===== config.mk =====
export PLATFORM = asap7
export DESIGN_NAME = rr_grant_sched8
export DESIGN_NICKNAME = d
export VERILOG_FILES = /design/src/rtl/rr_grant_sched8.sv
export SDC_FILE = /design/constraint.sdc
export NUM_CORES = 1
export LEC_CHECK = 0
export BUFFER_PORTS_ARGS = -buffer_cell BUFx4_ASAP7_75t_R
export CORE_ASPECT_RATIO = 1.25
export CORE_UTILIZATION = 60
export CORNER = BC
export CTS_CLUSTER_SIZE = 16
export DETAILED_ROUTE_END_ITERATION = 8
export PLACE_DENSITY = 0.78
export SYNTH_ARGS = -nofsm -noshare
export SYNTH_HDL_FRONTEND = slang
export SYNTH_SLANG_ARGS = --single-unit

===== constraint.sdc =====
# times in ps, capacitances in fF
create_clock -name clk -period 705 [get_ports clk]
set_input_delay 105.75 -clock clk [delete_from_list [all_inputs] [get_ports clk]]
set_output_delay 105.75 -clock clk [all_outputs]
set_load 2 [all_outputs]

===== src/rtl/rr_grant_sched8.sv =====
// rr_grant_sched8: eight-way round-robin grant scheduler with a hold limit.
// A grant is held while its owner keeps requesting. It is ended early when the
// owner has used MAX_HOLD consecutive cycles and another requester is waiting.
// All outputs are registered, and a release is always followed by one idle cycle.
//
// state | meaning
// IDLE  | no owner; arbitrate from ptr when enabled
// GRANT | one owner holds the resource; hold_cnt counts its cycles
module rr_grant_sched8 #(
  parameter int MAX_HOLD = 16,
  parameter int CW       = 8
) (
  input  logic       clk,
  input  logic       rst,
  input  logic       en,
  input  logic [7:0] req,
  output logic [7:0] gnt,
  output logic [2:0] gnt_idx,
  output logic       gnt_valid,
  output logic       preempt
);

  typedef enum logic {IDLE, GRANT} state_t;

  localparam logic [CW-1:0] HOLD_LIM = CW'(MAX_HOLD - 1);

  state_t          state_q, state_d;
  logic [7:0]      gnt_q, gnt_d;
  logic [2:0]      gnt_idx_q, gnt_idx_d;
  logic            gnt_valid_q, gnt_valid_d;
  logic            preempt_q, preempt_d;
  logic [2:0]      ptr_q, ptr_d;
  logic [CW-1:0]   hold_cnt_q, hold_cnt_d;

  logic [2:0]      win_idx;
  logic [2:0]      scan_idx;
  logic [7:0]      others;

  // Pick the first set request at or after ptr, wrapping modulo 8.
  // The scan runs from the farthest offset down, so the nearest one is assigned last and wins.
  always_comb begin
    win_idx  = ptr_q;
    scan_idx = ptr_q;
    for (int i = 7; i >= 0; i--) begin
      scan_idx = ptr_q + 3'(i);
      if (req[scan_idx]) win_idx = scan_idx;
    end
  end

  // Requests from everyone except the current owner; used to detect contention.
  always_comb begin
    others = req & ~(8'h01 << gnt_idx_q);
  end

  // Next-state and next-output decisions for the grant FSM.
  always_comb begin
    state_d     = state_q;
    gnt_d       = gnt_q;
    gnt_idx_d   = gnt_idx_q;
    gnt_valid_d = gnt_valid_q;
    preempt_d   = 1'b0;
    ptr_d       = ptr_q;
    hold_cnt_d  = hold_cnt_q;
    case (state_q)
      IDLE: begin
        gnt_d       = 8'h00;
        gnt_valid_d = 1'b0;
        if (en && (req != 8'h00)) begin
          gnt_d       = 8'h01 << win_idx;
          gnt_idx_d   = win_idx;
          gnt_valid_d = 1'b1;
          hold_cnt_d  = '0;
          state_d     = GRANT;
        end
      end
      GRANT: begin
        if (!en || !req[gnt_idx_q] ||
            ((hold_cnt_q == HOLD_LIM) && (others != 8'h00))) begin
          // gnt_idx keeps the released owner; the next search starts just past it.
          gnt_d       = 8'h00;
          gnt_valid_d = 1'b0;
          state_d     = IDLE;
          ptr_d       = gnt_idx_q + 3'd1;
          preempt_d   = en && req[gnt_idx_q];
        end else if (hold_cnt_q != HOLD_LIM) begin
          hold_cnt_d = hold_cnt_q + CW'(1);
        end
      end
      default: begin
        state_d     = IDLE;
        gnt_d       = 8'h00;
        gnt_valid_d = 1'b0;
      end
    endcase
  end

  // Register every state and output bit; synchronous reset wins over everything.
  always_ff @(posedge clk) begin
    if (rst) begin
      state_q     <= IDLE;
      gnt_q       <= 8'h00;
      gnt_idx_q   <= 3'd0;
      gnt_valid_q <= 1'b0;
      preempt_q   <= 1'b0;
      ptr_q       <= 3'd0;
      hold_cnt_q  <= '0;
    end else begin
      state_q     <= state_d;
      gnt_q       <= gnt_d;
      gnt_idx_q   <= gnt_idx_d;
      gnt_valid_q <= gnt_valid_d;
      preempt_q   <= preempt_d;
      ptr_q       <= ptr_d;
      hold_cnt_q  <= hold_cnt_d;
    end
  end

  assign gnt       = gnt_q;
  assign gnt_idx   = gnt_idx_q;
  assign gnt_valid = gnt_valid_q;
  assign preempt   = preempt_q;

endmodule


* Yosys cells after proc, flatten, opt, wreduce, memory -nomap -nowiden *
Index checks and enable logic that the tools add are counted.

operators by class
  add/sub/neg operators = 9
  order comparisons = 9
  equality and inequality tests = 6
  shift operators = 2
  muxes and demuxes = 38
  bitwise operators = 4
  reductions and logical operators = 13

operators with widths
  operator                                                                       count
  8-bit two-way mux                                                              5
  3-bit by 4-bit less-than comparator with 1-bit output (second input constant)  9
  8-bit one-hot mux with 2 select lines                                          2
  1-bit binary-select mux with 3-bit select                                      9
  3-bit two-way mux                                                              8
  8-bit nonzero test                                                             2
  1-bit by 3-bit left shift with 8-bit output (first input constant)             2
  3-bit adder (second input constant)                                            4
  1-bit two-way mux                                                              12
  8-bit by 1-bit adder with 8-bit output (second input constant)                 1
  8-bit AND                                                                      1
  8-bit by 4-bit == test with 1-bit output (second input constant)               1
  8-bit by 4-bit inequality test with 1-bit output (second input constant)       1
  8-bit NOT                                                                      1
  3-bit by 1-bit adder with 3-bit output (second input constant)                 2
  3-bit by 2-bit adder with 3-bit output (second input constant)                 2
  2-bit by 1-bit inequality test with 1-bit output (second input constant)       2
  2-bit inequality test (second input constant)                                  2
  1-bit one-hot mux with 2 select lines                                          2
  2-bit AND reduction                                                            2
  1-bit logical AND                                                              3
  3-bit AND reduction                                                            1
  3-bit OR reduction                                                             1
  1-bit logical NOT                                                              2
  2 further kinds                                                                4

storage, ports and cells
  bits in registers = 25
  word-level logic and storage cells = 88

* Depth between registers and ports, before layout *
Gate-level depths: netlist of run 1.

  word-level depth = 14
  mapped depth = 9
  mapped depth without buffers = 8

* Worst setup path after synthesis of run 1 *
OpenSTA, ideal clock, no wires.

  path kind = input to register
  start = input req[3]
  end = register gnt_idx_q[0], in the netlist gnt_idx[0]
  library setup time = 10.1 ps
  arrival = 294.6 ps
  path slack = 400.2 ps
  cell stages on the path = 9
  path buffers = 1
  path through = BUFx2 -> NAND2x1 -> OA211x2 -> OR3x1 -> OA211x2 -> AO211x2 -> AO21x2 -> XNOR2x1 -> OA211x2

on the way
  cells in the longest elaborated chain, start to end = 10
  elaborated cells between the ends (all ways) = 27

RTL lines
  what                                       RTL line  RTL
  from (decl)                                16        input logic [7:0] req,
  1-bit binary-select mux with 3-bit select  46        if (req[scan_idx]) win_idx = scan_idx;
  1-bit two-way mux (implied by the code)    46
  3-bit two-way mux (8 in a row)             46
  to (signal assigned)                       110       gnt_idx_q <= gnt_idx_d;
  to (decl)                                  29        logic [2:0] gnt_idx_q, gnt_idx_d;

Parallel ways exist; a longest one is shown, timed or not. The select of a mux whose other input is x is not followed.
A chain may end at the register's enable or synchronous reset.

* Worst setup path after layout of run 1 *
  start = register ptr_q[1]
  end = register gnt_idx_q[0], in the netlist gnt_idx[0]

on the way
  cells in the longest elaborated chain, start to end = 11
  elaborated cells between the ends (all ways) = 31

RTL lines
  what                                       RTL line  RTL
  from (decl)                                32        logic [2:0] ptr_q, ptr_d;
  from (signal assigned)                     113       ptr_q <= ptr_d;
  3-bit adder                                45        scan_idx = ptr_q + 3'(i);
  1-bit binary-select mux with 3-bit select  46
  1-bit two-way mux (implied by the code)    46
  3-bit two-way mux (7 in a row)             46
  3-bit two-way mux (*)                      46

Every way passes the cells marked *; elsewhere a longest branch is shown, timed or not. The select of a mux whose other input is x is not followed.

==> metrics.txt, run 1 <==
R2R cell count=8; clock latency at the later pin of the worst-skew pair=38 ps; power per cell area=5960 mW/mm2; fin crit share=47.9%; path type of the worst setup path=reg2reg; io pins=24; Post-Syn Instances=262; TritonCTS buffer count=3; Final Max Slew Viols=0; DR WL/cell=1.74 um; Final Hold Fails=0; Synth Flop Type=DFFHQNx1; Iter 0 DRT Violations=57; R2R Path End=gnt_idx[0]; hold_buf cts=0; ANT cells=0; first-pass GRT wire length=963 um; # clock sinks=25; CP max stage delay=124 ps; area share of the largest cell type after synthesis=23.4%; post-synthesis sequential area ratio=23.4%; Port Buffers=23; Area contributors post-synth=DFFHQNx1 (23%), OA211x2 (9.7%), OR3x1 (5.6%), NAND2x1 (5.3%), INVx1 (4.6%); Placer Congestion=0.544; R2R Setup Slk=368 ps; share of post-route cells with drive strength above 1=37.4%; most frequent cells in the layout=INVx1 (33), OA211x2 (26), DFFHQNx1 (25), BUFx4 (23), OR3x1 (20); Overall Global Routing Usage=8.80%; H-tree levels=1; Die Y=10.1 um; clk_skew=3.40 ps; core footprint=49.9 um2; Worst Hold Path EP=gnt[0]; Rel. slew slack=37.1%; Required @ worst endpoint=735 ps; CP Max Fanout=32; Min-Delay Startpoint=gnt[0]; cell family with most CP delay=flip-flops; DR pass1 iterations=2; vias in the first global route=2177; dpl hpwl=453 um; min Tclk post-route=337 ps; Cell Count, Final, Fillers Out=336; Worst Path Arrival=367 ps; post-CTS sizing=0; Final TNS setup=0 ps; drt total wl=585 um; Placed Cells=332; share of async-settable or async-resettable flops after synthesis=0%; Post-route DRC=0; clock-pin slew on the worst setup and hold paths=34 ps; # fillers=285; fin nets=290; floorplan row count=29; worst slew pin tran=201 ps; final setup violating endpoints=0; Max-Cap Viols=0; Clock Tree Buf Depth=2; register bit total from synthesis=25; Die ar.=84.9 um2; Pleak=22.2 nW; initial core utilization=62.4%; placed cell area=34.2 um2; CTS tree=done; Netlist Area Pre-Place=31.1 um2; Mapped Nets=273; FF+latch area=7.29 um2; WP buf/inv=0; Final ANT Viol Nets=0; Worst Setup Start Kind=flip-flop; Max VDD drop=1770 uV; slowest CP cell=DFFHQNx1; worst-path cell chain=AND2x2 > XNOR2x2 > OR3x1 > OA211x2 > AO211x2 > AO21x2 > XNOR2x1 > OA211x2; cell mode on critical path=OA211x2; Netlist cell types=36; yosys warns=1; Peak Freq=2960 MHz; CTS root buf=BUFx2; FF-to-FF Start=ptr_q[1]; commonest non-fill, non-tap cell in the layout=INVx1; status=completed; die span in x=8.44 um; multi-input gate area in the final layout=21.2 um2; postcts setup bufs=0; grt total ovfl=0; post-synth top area cell=DFFHQNx1; vias per cell=7.28; via count=2446; PnR Total Power=0.208 mW; cell count of the worst hold path=2; Worst Setup End Kind=flip-flop; Hold Crit Class=reg2reg; Finished Cell Area=34.8 um2; largest net degree at the start of global routing=33; RSZ-0062 raised after global routing=no; Area Overhead vs Synth=11.9%; Avg Cell Area, Syn=0.119 um2
[sequential cells by signal, indices dropped and copies added, names as in the netlist]
| register | count |
|---|---|
| hold_cnt_q | 8 |
| preempt | 1 |
| gnt | 8 |
| gnt_idx | 3 |
| gnt_valid | 1 |
| state_q | 1 |
| ptr_q | 3 |
[final cells by class]
type,count,share of cell area [%]
Tap cell,58,4.85
Sequential cell,25,20.9
Multi-Input combinational cell,190,61.0
Clock buffer,4,1.88
Inverter,36,4.64
Timing Repair Buffer,23,6.74
[logic make-up (layout without fill, tap and decap cells)]
family                    Yosys count  after routing  share of synthesized area, %
AOI/OAI and AO/OA                  87             87                          33.6
xor gates and xnor gates           12             12                          6.27
buffers and inverters              47             63                          8.38
DFF                                25             25                          23.4
and+or+nand+nor                    91             91                          28.4
[stage by stage]
step	hold slack (ps)	worst slack, ps	utilization, %
after floorplan	48.6	400	-
after global placement	43.0	369	68.5
final	44.5	368	69.8
after global routing	47.2	358	69.8
after detailed placement	43.3	368	68.5
after CTS	44.8	369	69.8
[synth_stat cells, types with 2 or more instances]
cell type	count
AND2x2	8
AND3x1	6
AND4x1	2
AO211x2	2
AO21x1	12
AO221x1	3
AO31x2	3
AO32x1	10
AOI211x1	2
AOI21x1	5
BUFx2	6
BUFx3	3
BUFx6f	2
DFFHQNx1	25
INVx1	33
INVx2	3
NAND2x1	19
NAND2x2	2
NOR2x1	11
NOR3x1	7
OA211x2	26
OA21x2	13
OAI21x1	7
OR2x2	7
OR3x1	20
OR4x1	5
OR5x1	2
XNOR2x1	2
XNOR2x2	7
XOR2x2	3
[where the power goes]
part | internal, mW | switching (mW) | leakage (nW) | total (mW)
Sequential | 0.0591 | 0.00866 | 4.10 | 0.0678
Clock | 0.0248 | 0.0178 | 0.587 | 0.0426
Combinational | 0.0504 | 0.0470 | 17.5 | 0.0975
[metal layers]
metal,share of wire (%),global-route usage [%],wire length [um],up-vias
M4,8.0,2.47,47,16
M7,0,0,0,-
M3,51,18.2,299,121
M5,1.7,1.54,10,0
M1,-,-,-,974
M6,0,0,0,0
M2,39,20.2,228,1335
[worst max path at each step]
stage / start / endpoint / slack [ps] / cells past startpoint
final: ptr_q[1] / gnt_idx[0] / 368 / 8
after global routing: ptr_q[1] / gnt[6] / 358 / 8
after CTS: ptr_q[1] / gnt_idx[0] / 369 / 8
after detailed placement: ptr_q[1] / gnt_idx[0] / 368 / 8
after global placement: ptr_q[1] / gnt_idx[0] / 369 / 8
after floorplan: req[3] / gnt_idx[0] / 400 / 9
[tightest hold or removal path: stages, from the launching register on]
cell      delay [ps]
DFFHQNx1          39
INVx1              6
AO32x1            14
Power figures use the tool's default switching activity.
==> inputs of run 2 (changes only) <==
--- a/config.mk
+++ b/config.mk
@@ -5,6 +5,7 @@
 export SDC_FILE = /design/constraint.sdc
 export NUM_CORES = 1
 export LEC_CHECK = 0
+export ABC_AREA = 1
 export BUFFER_PORTS_ARGS = -buffer_cell BUFx4_ASAP7_75t_R
 export CORE_ASPECT_RATIO = 1.25
 export CORE_UTILIZATION = 60
==> constraint.sdc (replaced) <==
# times in ps, capacitances in fF
create_clock -name clk -period 325 [get_ports clk]
set_input_delay 48.75 -clock clk [delete_from_list [all_inputs] [get_ports clk]]
set_output_delay 48.75 -clock clk [all_outputs]
set_load 2 [all_outputs]
==> run 2 against run 1 <==
- routed wire length grew 19%
- hold slack lost 14 ps
- synthesized cell count grew 34%
- largest cell class unchanged
- final cell count grew 29%
- total power grew to 2.7 times the previous value
- clock power grew 110%
- die area grew 15%
- maximum frequency grew 13%
- sequential power grew 110%
==> metrics.txt, run 2 <==
Cell Count, Final, Fillers Out=434 (+29%); clock latency at the later pin of the worst-skew pair=37 ps (about the same); floorplan row count=32 (+10%); clock-pin slew on the worst setup and hold paths=33 ps (about the same); worst slew pin tran=74.7 ps (-126 ps); Port Buffers=23 (unchanged); worst-path cell chain=INVx2 > NAND2x1 > INVx1 > AO21x1 > AND4x1 > AND2x2 > NOR2x1 > INVx1 > AO21x1 > INVx1 > NOR2x1 > NAND2x1 > AOI21x1; Final TNS setup=0 ps (unchanged); CP Max Fanout=9 (-72%); Place WS=33.0 ps (-335 ps); Clock Tree Buf Depth=2 (unchanged); dpl hpwl=597 um (+32%); Netlist cell types=29 (-19%); PnR Total Power=0.569 mW (+170%); post-layout util=68.4% (-1.5 points); Avg Cell Area, Syn=0.106 um2 (-10%); min Tclk post-route=298 ps (-39.5 ps); via count=2823 (+15%); # clock sinks=25 (unchanged); fin crit share=91.7% (+44 points); vias per cell=6.50 (-11%); share of post-route cells with drive strength above 1=18.4% (-19 points); most common cell in the netlist=NAND2x1; Pleak=25.6 nW (+15%); cell mode on critical path=INVx1; power per cell area=13700 mW/mm2 (+130%); grt total ovfl=0 (unchanged); Required @ worst endpoint=352 ps (-383 ps); postcts setup bufs=0 (unchanged); Switch Pwr=0.265 mW (+260%); core footprint=60.7 um2 (+22%); die span in x=9.05 um (+7.2%); Max VDD drop=4100 uV (+130%); path type of the worst setup path=reg2reg; share of async-settable or async-resettable flops after synthesis=0% (unchanged); Die Y=10.8 um (+7.5%); final setup violating endpoints=0 (unchanged); post-CTS sizing=0 (unchanged); Post-route DRC=0 (unchanged); XOR/XNOR Fraction of Synth Area=3.91% (-2.4 points); Post-Syn Instances=350 (+34%); Overall Global Routing Usage=9.39% (+0.59 points); Placer Congestion=0.607 (+12%); io pins=24 (unchanged); vias in the first global route=2715 (+25%); ANT cells=0 (unchanged); slowest CP cell=DFFHQNx1; Peak Freq=3360 MHz (+13%); Synth Flop Type=DFFHQNx1; most frequent cells in the layout=NAND2x1 (65), INVx1 (56), OAI21x1 (39), AOI21x1 (37), NOR2x1 (32); Commonest cells post-synth=NAND2x1 (65), INVx1 (56), OAI21x1 (39); initial core utilization=61.4% (-1.0 points); main combinational cell family by area after synthesis=simple AND/OR/NAND/NOR gates; hold_buf cts=0 (unchanged); Worst Setup Slack, final=27.1 ps (-340 ps); switching share of total power=46.6% (+11 points); H-tree levels=1 (unchanged); Area Overhead vs Synth=11.3%; Worst Path Arrival=325 ps (-43 ps); Internal=0.304 mW (+130%); status=completed; Die ar.=97.8 um2 (+15%); Final Hold Fails=0 (unchanged); Final Max Slew Viols=0 (unchanged); Seq pwr share=25.1% (-7.5 points); post-synthesis simple-gate area fraction=33.5% (+5.2 points); # fillers=367 (+29%); Mapped Nets=361 (+32%); CP max stage delay=55 ps (-69 ps); register bit total from synthesis=25 (unchanged); TritonCTS buffer count=3 (unchanged); complex-gate fraction of the synthesized area=31.9% (-1.7 points); cell family with most CP delay=simple AND/OR/NAND/NOR gates; Final ANT Viol Nets=0 (unchanged); Worst Setup End Kind=flip-flop; RSZ-0062 raised after global routing=no; logic gate share of total power=58.9% (+12 points); post-synth top area cell=DFFHQNx1; Hold WS=30.4 ps (-14.1 ps); Hold Crit Class=in2reg; placed cell area=40.8 um2 (+19%); Rel. slew slack=76.7% (+40 points); Max-Cap Viols=0 (unchanged); yosys warns=1 (unchanged); Finished Cell Area=41.5 um2 (+19%); CTS tree=done; Iter 0 DRT Violations=44 (-23%); CTS root buf=BUFx2; drt total wl=697 um (+19%); WP buf/inv=4 (+4); largest net degree at the start of global routing=24 (-27%); clock network fraction of design power=16.0% (-4.5 points); Netlist Area Pre-Place=37.3 um2 (+20%); area share of the largest cell type after synthesis=19.6% (-3.8 points); commonest non-fill, non-tap cell in the layout=NAND2x1; Area contributors post-synth=DFFHQNx1 (20%), NAND2x1 (15%), OAI21x1 (12%), AOI21x1 (12%), NOR2x1 (7.5%); Worst Setup Start Kind=flip-flop; fin nets=382 (+32%); first-pass GRT wire length=1180 um (+23%); post-synthesis adder-cell area fraction=0% (unchanged); Placed Cells=430 (+30%); post-synthesis sequential area ratio=19.6% (-3.8 points); clk_skew=3.46 ps (+0.0641 ps); DR WL/cell=1.61 um (-7.8%); DR pass1 iterations=4 (+2)
-- run 2: layout make-up --
type	count	area (um2)	share of cell area [%]
Clock buffer	4	0.656	1.58
Inverter	63	2.92	7.03
Multi-Input combinational cell	249	25.8	62.2
Sequential cell	25	7.29	17.6
Tap cell	64	1.87	4.50
Timing Repair Buffer	29	2.93	7.07
-- run 2: power by group through the flow --
| stage | combinational (mW) | sequential (mW) | clock [mW] |
|---|---|---|---|
| 6_report | 0.335 | 0.143 | 0.0910 |
| 5_1_grt | 0.352 | 0.144 | 0.0938 |
| 4_1_cts | 0.336 | 0.143 | 0.0914 |
| 3_5_place_dp | 0.335 | 0.148 | 0 |
| 3_3_place_gp | 0.334 | 0.148 | 0 |
| 2_1_floorplan | 0.304 | 0.140 | 0 |
-- run 2: worst register-to-register path, stage by stage, from the launching register on --
cell	delay, ps
DFFHQNx1	55
INVx2	17
NAND2x1	8
INVx1	16
AO21x1	16
AND4x1	21
AND2x2	16
NOR2x1	20
INVx1	16
AO21x1	22
INVx1	29
NOR2x1	30
NAND2x1	12
AOI21x1	10
-- run 2: final timing paths --
path	start	endpoint	cells after the start	slack [ps]
max	gnt_idx[0]	hold_cnt_q[2]	13	27
min	rst	hold_cnt_q[5]	2	30
max reg2reg	gnt_idx[0]	hold_cnt_q[2]	13	27
min reg2reg	gnt[2]	gnt[2]	2	47
-- run 2: logic make-up after synthesis --
logic type | after synthesis
xor gates and xnor gates | 9
AOI/OAI and AO/OA | 106
buffers and inverters | 76
and+or+nand+nor | 134
DFF | 25
-- run 2: metal layers --
| layer | track usage [%] | vias up | wire length [um] |
|---|---|---|---|
| M4 | 0.913 | 32 | 35 |
| M3 | 22.7 | 119 | 397 |
| M1 | - | 1170 | - |
| M2 | 18.0 | 1502 | 234 |
| M7 | 0 | - | 0 |
| M5 | 3.10 | 0 | 30 |
| M6 | 0 | 0 | 0 |
==> inputs of run 3 (changes only) <==
--- a/config.mk
+++ b/config.mk
@@ -8,11 +8,11 @@
 export ABC_AREA = 1
 export BUFFER_PORTS_ARGS = -buffer_cell BUFx4_ASAP7_75t_R
 export CORE_ASPECT_RATIO = 1.25
-export CORE_UTILIZATION = 60
+export CORE_UTILIZATION = 42
 export CORNER = BC
 export CTS_CLUSTER_SIZE = 16
 export DETAILED_ROUTE_END_ITERATION = 8
-export PLACE_DENSITY = 0.78
+export PLACE_DENSITY = 0.57
 export SYNTH_ARGS = -nofsm -noshare
 export SYNTH_HDL_FRONTEND = slang
 export SYNTH_SLANG_ARGS = --single-unit
==> constraint.sdc (replaced) <==
# times in ps, capacitances in fF
create_clock -name clk -period 360 [get_ports clk]
set_input_delay 54 -clock clk [delete_from_list [all_inputs] [get_ports clk]]
set_output_delay 54 -clock clk [all_outputs]
set_load 2 [all_outputs]
==> run 3 against run 2 <==
- hold slack improved by 7.1 ps
- worst setup slack gained 41 ps
- critical path depth unchanged
- critical endpoint is now gnt[4]
==> metrics.txt, run 3 (synthesis results as in run 2) <==
status=completed; clock latency at the later pin of the worst-skew pair=38 ps (about the same); cell count of the worst hold path=2 (unchanged); worst slew pin tran=76.9 ps (+2.18 ps); Place WS=72.8 ps (+39.8 ps); CP Max Fanout=7 (-2); initial core utilization=43.4% (-18 points); Worst Setup Slack, final=68.1 ps (+41.0 ps); path type of the worst setup path=reg2reg; clock-pin slew on the worst setup and hold paths=32 ps (about the same); Switch Pwr=0.239 mW (-10%); ANT cells=0 (unchanged); power per cell area=11900 mW/mm2 (-13%); fin nets=380 (-0.52%); Max-Cap Viols=0 (unchanged); cell family with most CP delay=compound AO/OA/AOI/OAI gates; Worst Setup End Kind=flip-flop; postcts setup bufs=0 (unchanged); dpl hpwl=605 um (+1.4%); H-tree levels=1 (unchanged); CTS root buf=BUFx2; DR WL/cell=1.63 um (+1.4%); final setup violating endpoints=0 (unchanged); hold_buf cts=0 (unchanged); slowest CP cell=DFFHQNx1; die span in x=10.4 um (+15%); Final ANT Viol Nets=0 (unchanged); Min-Delay Startpoint=rst; Placer Congestion=0.565 (-6.9%); CTS tree=done; Final Hold Fails=0 (unchanged); switching share of total power=48.4% (+1.8 points); clk_skew=2.77 ps (-0.687 ps); clock network fraction of design power=13.0% (-3.0 points); worst-path cell chain=BUFx3 > XNOR2x2 > AOI21x1 > OAI21x1 > NAND2x2 > NAND2x1 > NAND2x1 > AOI21x1 > NAND2x2 > NAND2x1 > AOI21x1 > NAND2x1 > OAI21x1; Detail Route M3 WL=393 um (-1.0%); io pins=24 (unchanged); vias in the first global route=2611 (-3.8%); drt total wl=723 um (+3.7%); Final Max Slew Viols=0 (unchanged); Port Buffers=23 (unchanged); min Tclk post-route=292 ps (-6.00 ps); Rel. slew slack=76.0% (-0.68 points); grt total ovfl=0 (unchanged); TritonCTS buffer count=3 (unchanged); R2R Setup Slk=68 ps (+41 ps); fin crit share=81.1% (-11 points); DR pass1 iterations=4 (unchanged); placed cell area=40.9 um2 (+0.29%); FF-to-FF Start=ptr_q[1]; Overall Global Routing Usage=7.16% (-2.2 points); CP max stage delay=64 ps (+9 ps); Finished Cell Area=41.4 um2 (-0.21%); Post-route DRC=0 (unchanged); # fillers=521 (+42%); Pleak=25.1 nW (-2.1%); largest net degree at the start of global routing=20 (-17%); Required @ worst endpoint=387 ps (+35 ps); first-pass GRT wire length=1200 um (+1.6%); core footprint=85.9 um2 (+42%); Peak Freq=3430 MHz (+2.1%); FF+latch area=7.29 um2 (unchanged); commonest non-fill, non-tap cell in the layout=NAND2x1; Final TNS setup=0 ps (unchanged); floorplan row count=38 (+19%); wl on M2=284 um (+21%); R2R Path End=gnt[4]; RSZ-0062 raised after global routing=no; Area Overhead vs Synth=11.1%; vias per cell=6.11 (-6.0%); R2R cell count=13 (unchanged); WP buf/inv=1 (-3); Hold Crit Class=in2reg; multi-input gate area in the final layout=25.8 um2 (unchanged); Max VDD drop=2790 uV (-32%); routed wl M4=25 um (-29%); cell mode on critical path=NAND2x1; via count=2714 (-3.9%); Clock Tree Buf Depth=2 (unchanged); Die Y=12.5 um (+16%); logic gate share of total power=60.5% (+1.6 points); Internal=0.255 mW (-16%); # clock sinks=25 (unchanged); Worst Path Arrival=319 ps (-6 ps); Iter 0 DRT Violations=44 (unchanged); post-CTS sizing=0 (unchanged); share of post-route cells with drive strength above 1=17.9% (-0.44 points); Die ar.=131 um2 (+34%); Seq pwr share=26.4% (+1.3 points); most frequent cells in the layout=NAND2x1 (65), INVx1 (56), OAI21x1 (39), AOI21x1 (37), NOR2x1 (32); Worst Setup Start Kind=flip-flop; Worst Hold Path EP=hold_cnt_q[2]
## run 3: changes by cell type in the layout (fill, tap and decap cells not counted), sizes merged
cell	before	now
BUF	33	31
## run 3: how the worst max path moves through the flow
stage / startpoint / end / slack, ps / cells past startpoint
global placement: gnt_idx[0] / preempt / 74 / 12
CTS: ptr_q[1] / gnt[5] / 68 / 13
finish: ptr_q[1] / gnt[4] / 68 / 13
global route: ptr_q[1] / gnt[5] / 57 / 13
floorplan: ptr_q[0] / gnt[1] / 104 / 13
detailed placement: ptr_q[1] / gnt[1] / 73 / 13
## run 3: worst reg2reg max path: stages (launching register included)
cell and delay (ps):
DFFHQNx1 64, BUFx3 28, XNOR2x2 34, AOI21x1 24, OAI21x1 20, NAND2x2 17, NAND2x1 10, NAND2x1 10
AOI21x1 13, NAND2x2 13, NAND2x1 9, AOI21x1 16, NAND2x1 14, OAI21x1 11
## run 3: area by class of cell
type | instances | area share [%]
Timing Repair Buffer | 27 | 6.52
Tap cell | 76 | 5.35
Multi-Input combinational cell | 249 | 62.4
Clock buffer | 4 | 1.09
Sequential cell | 25 | 17.6
Inverter | 63 | 7.04
## run 3: through the flow
step | hold WS (ps) | std cells | utilization [%] | total power, mW
after CTS | 35.6 | 444 | 48.2 | 0.497
after global routing | 34.7 | 444 | 48.2 | 0.514
after detailed placement | 46.1 | 440 | 47.7 | 0.435
after floorplan | 43.8 | 350 | - | 0.401
final | 37.5 | 444 | 48.2 | 0.494
after global placement | 45.7 | 440 | 47.7 | 0.435
## run 3: power by group through the flow
stage,clock network (mW),logic [mW],registers (mW)
after floorplan,0,0.275,0.126
after global placement,0,0.300,0.135
after detailed placement,0,0.300,0.135
after CTS,0.0649,0.301,0.131
after global routing,0.0680,0.315,0.131
final,0.0644,0.299,0.130
## run 3: routing by layer
layer  track usage [%]  up-vias  share of wire [%]
M6                   0        0                  0
M5                2.13        0                2.6
M2                14.9     1458                 39
M7                   0        -                  0
M4               0.952       16                3.5
M1                   -     1165                  -
M3                16.4       75                 54
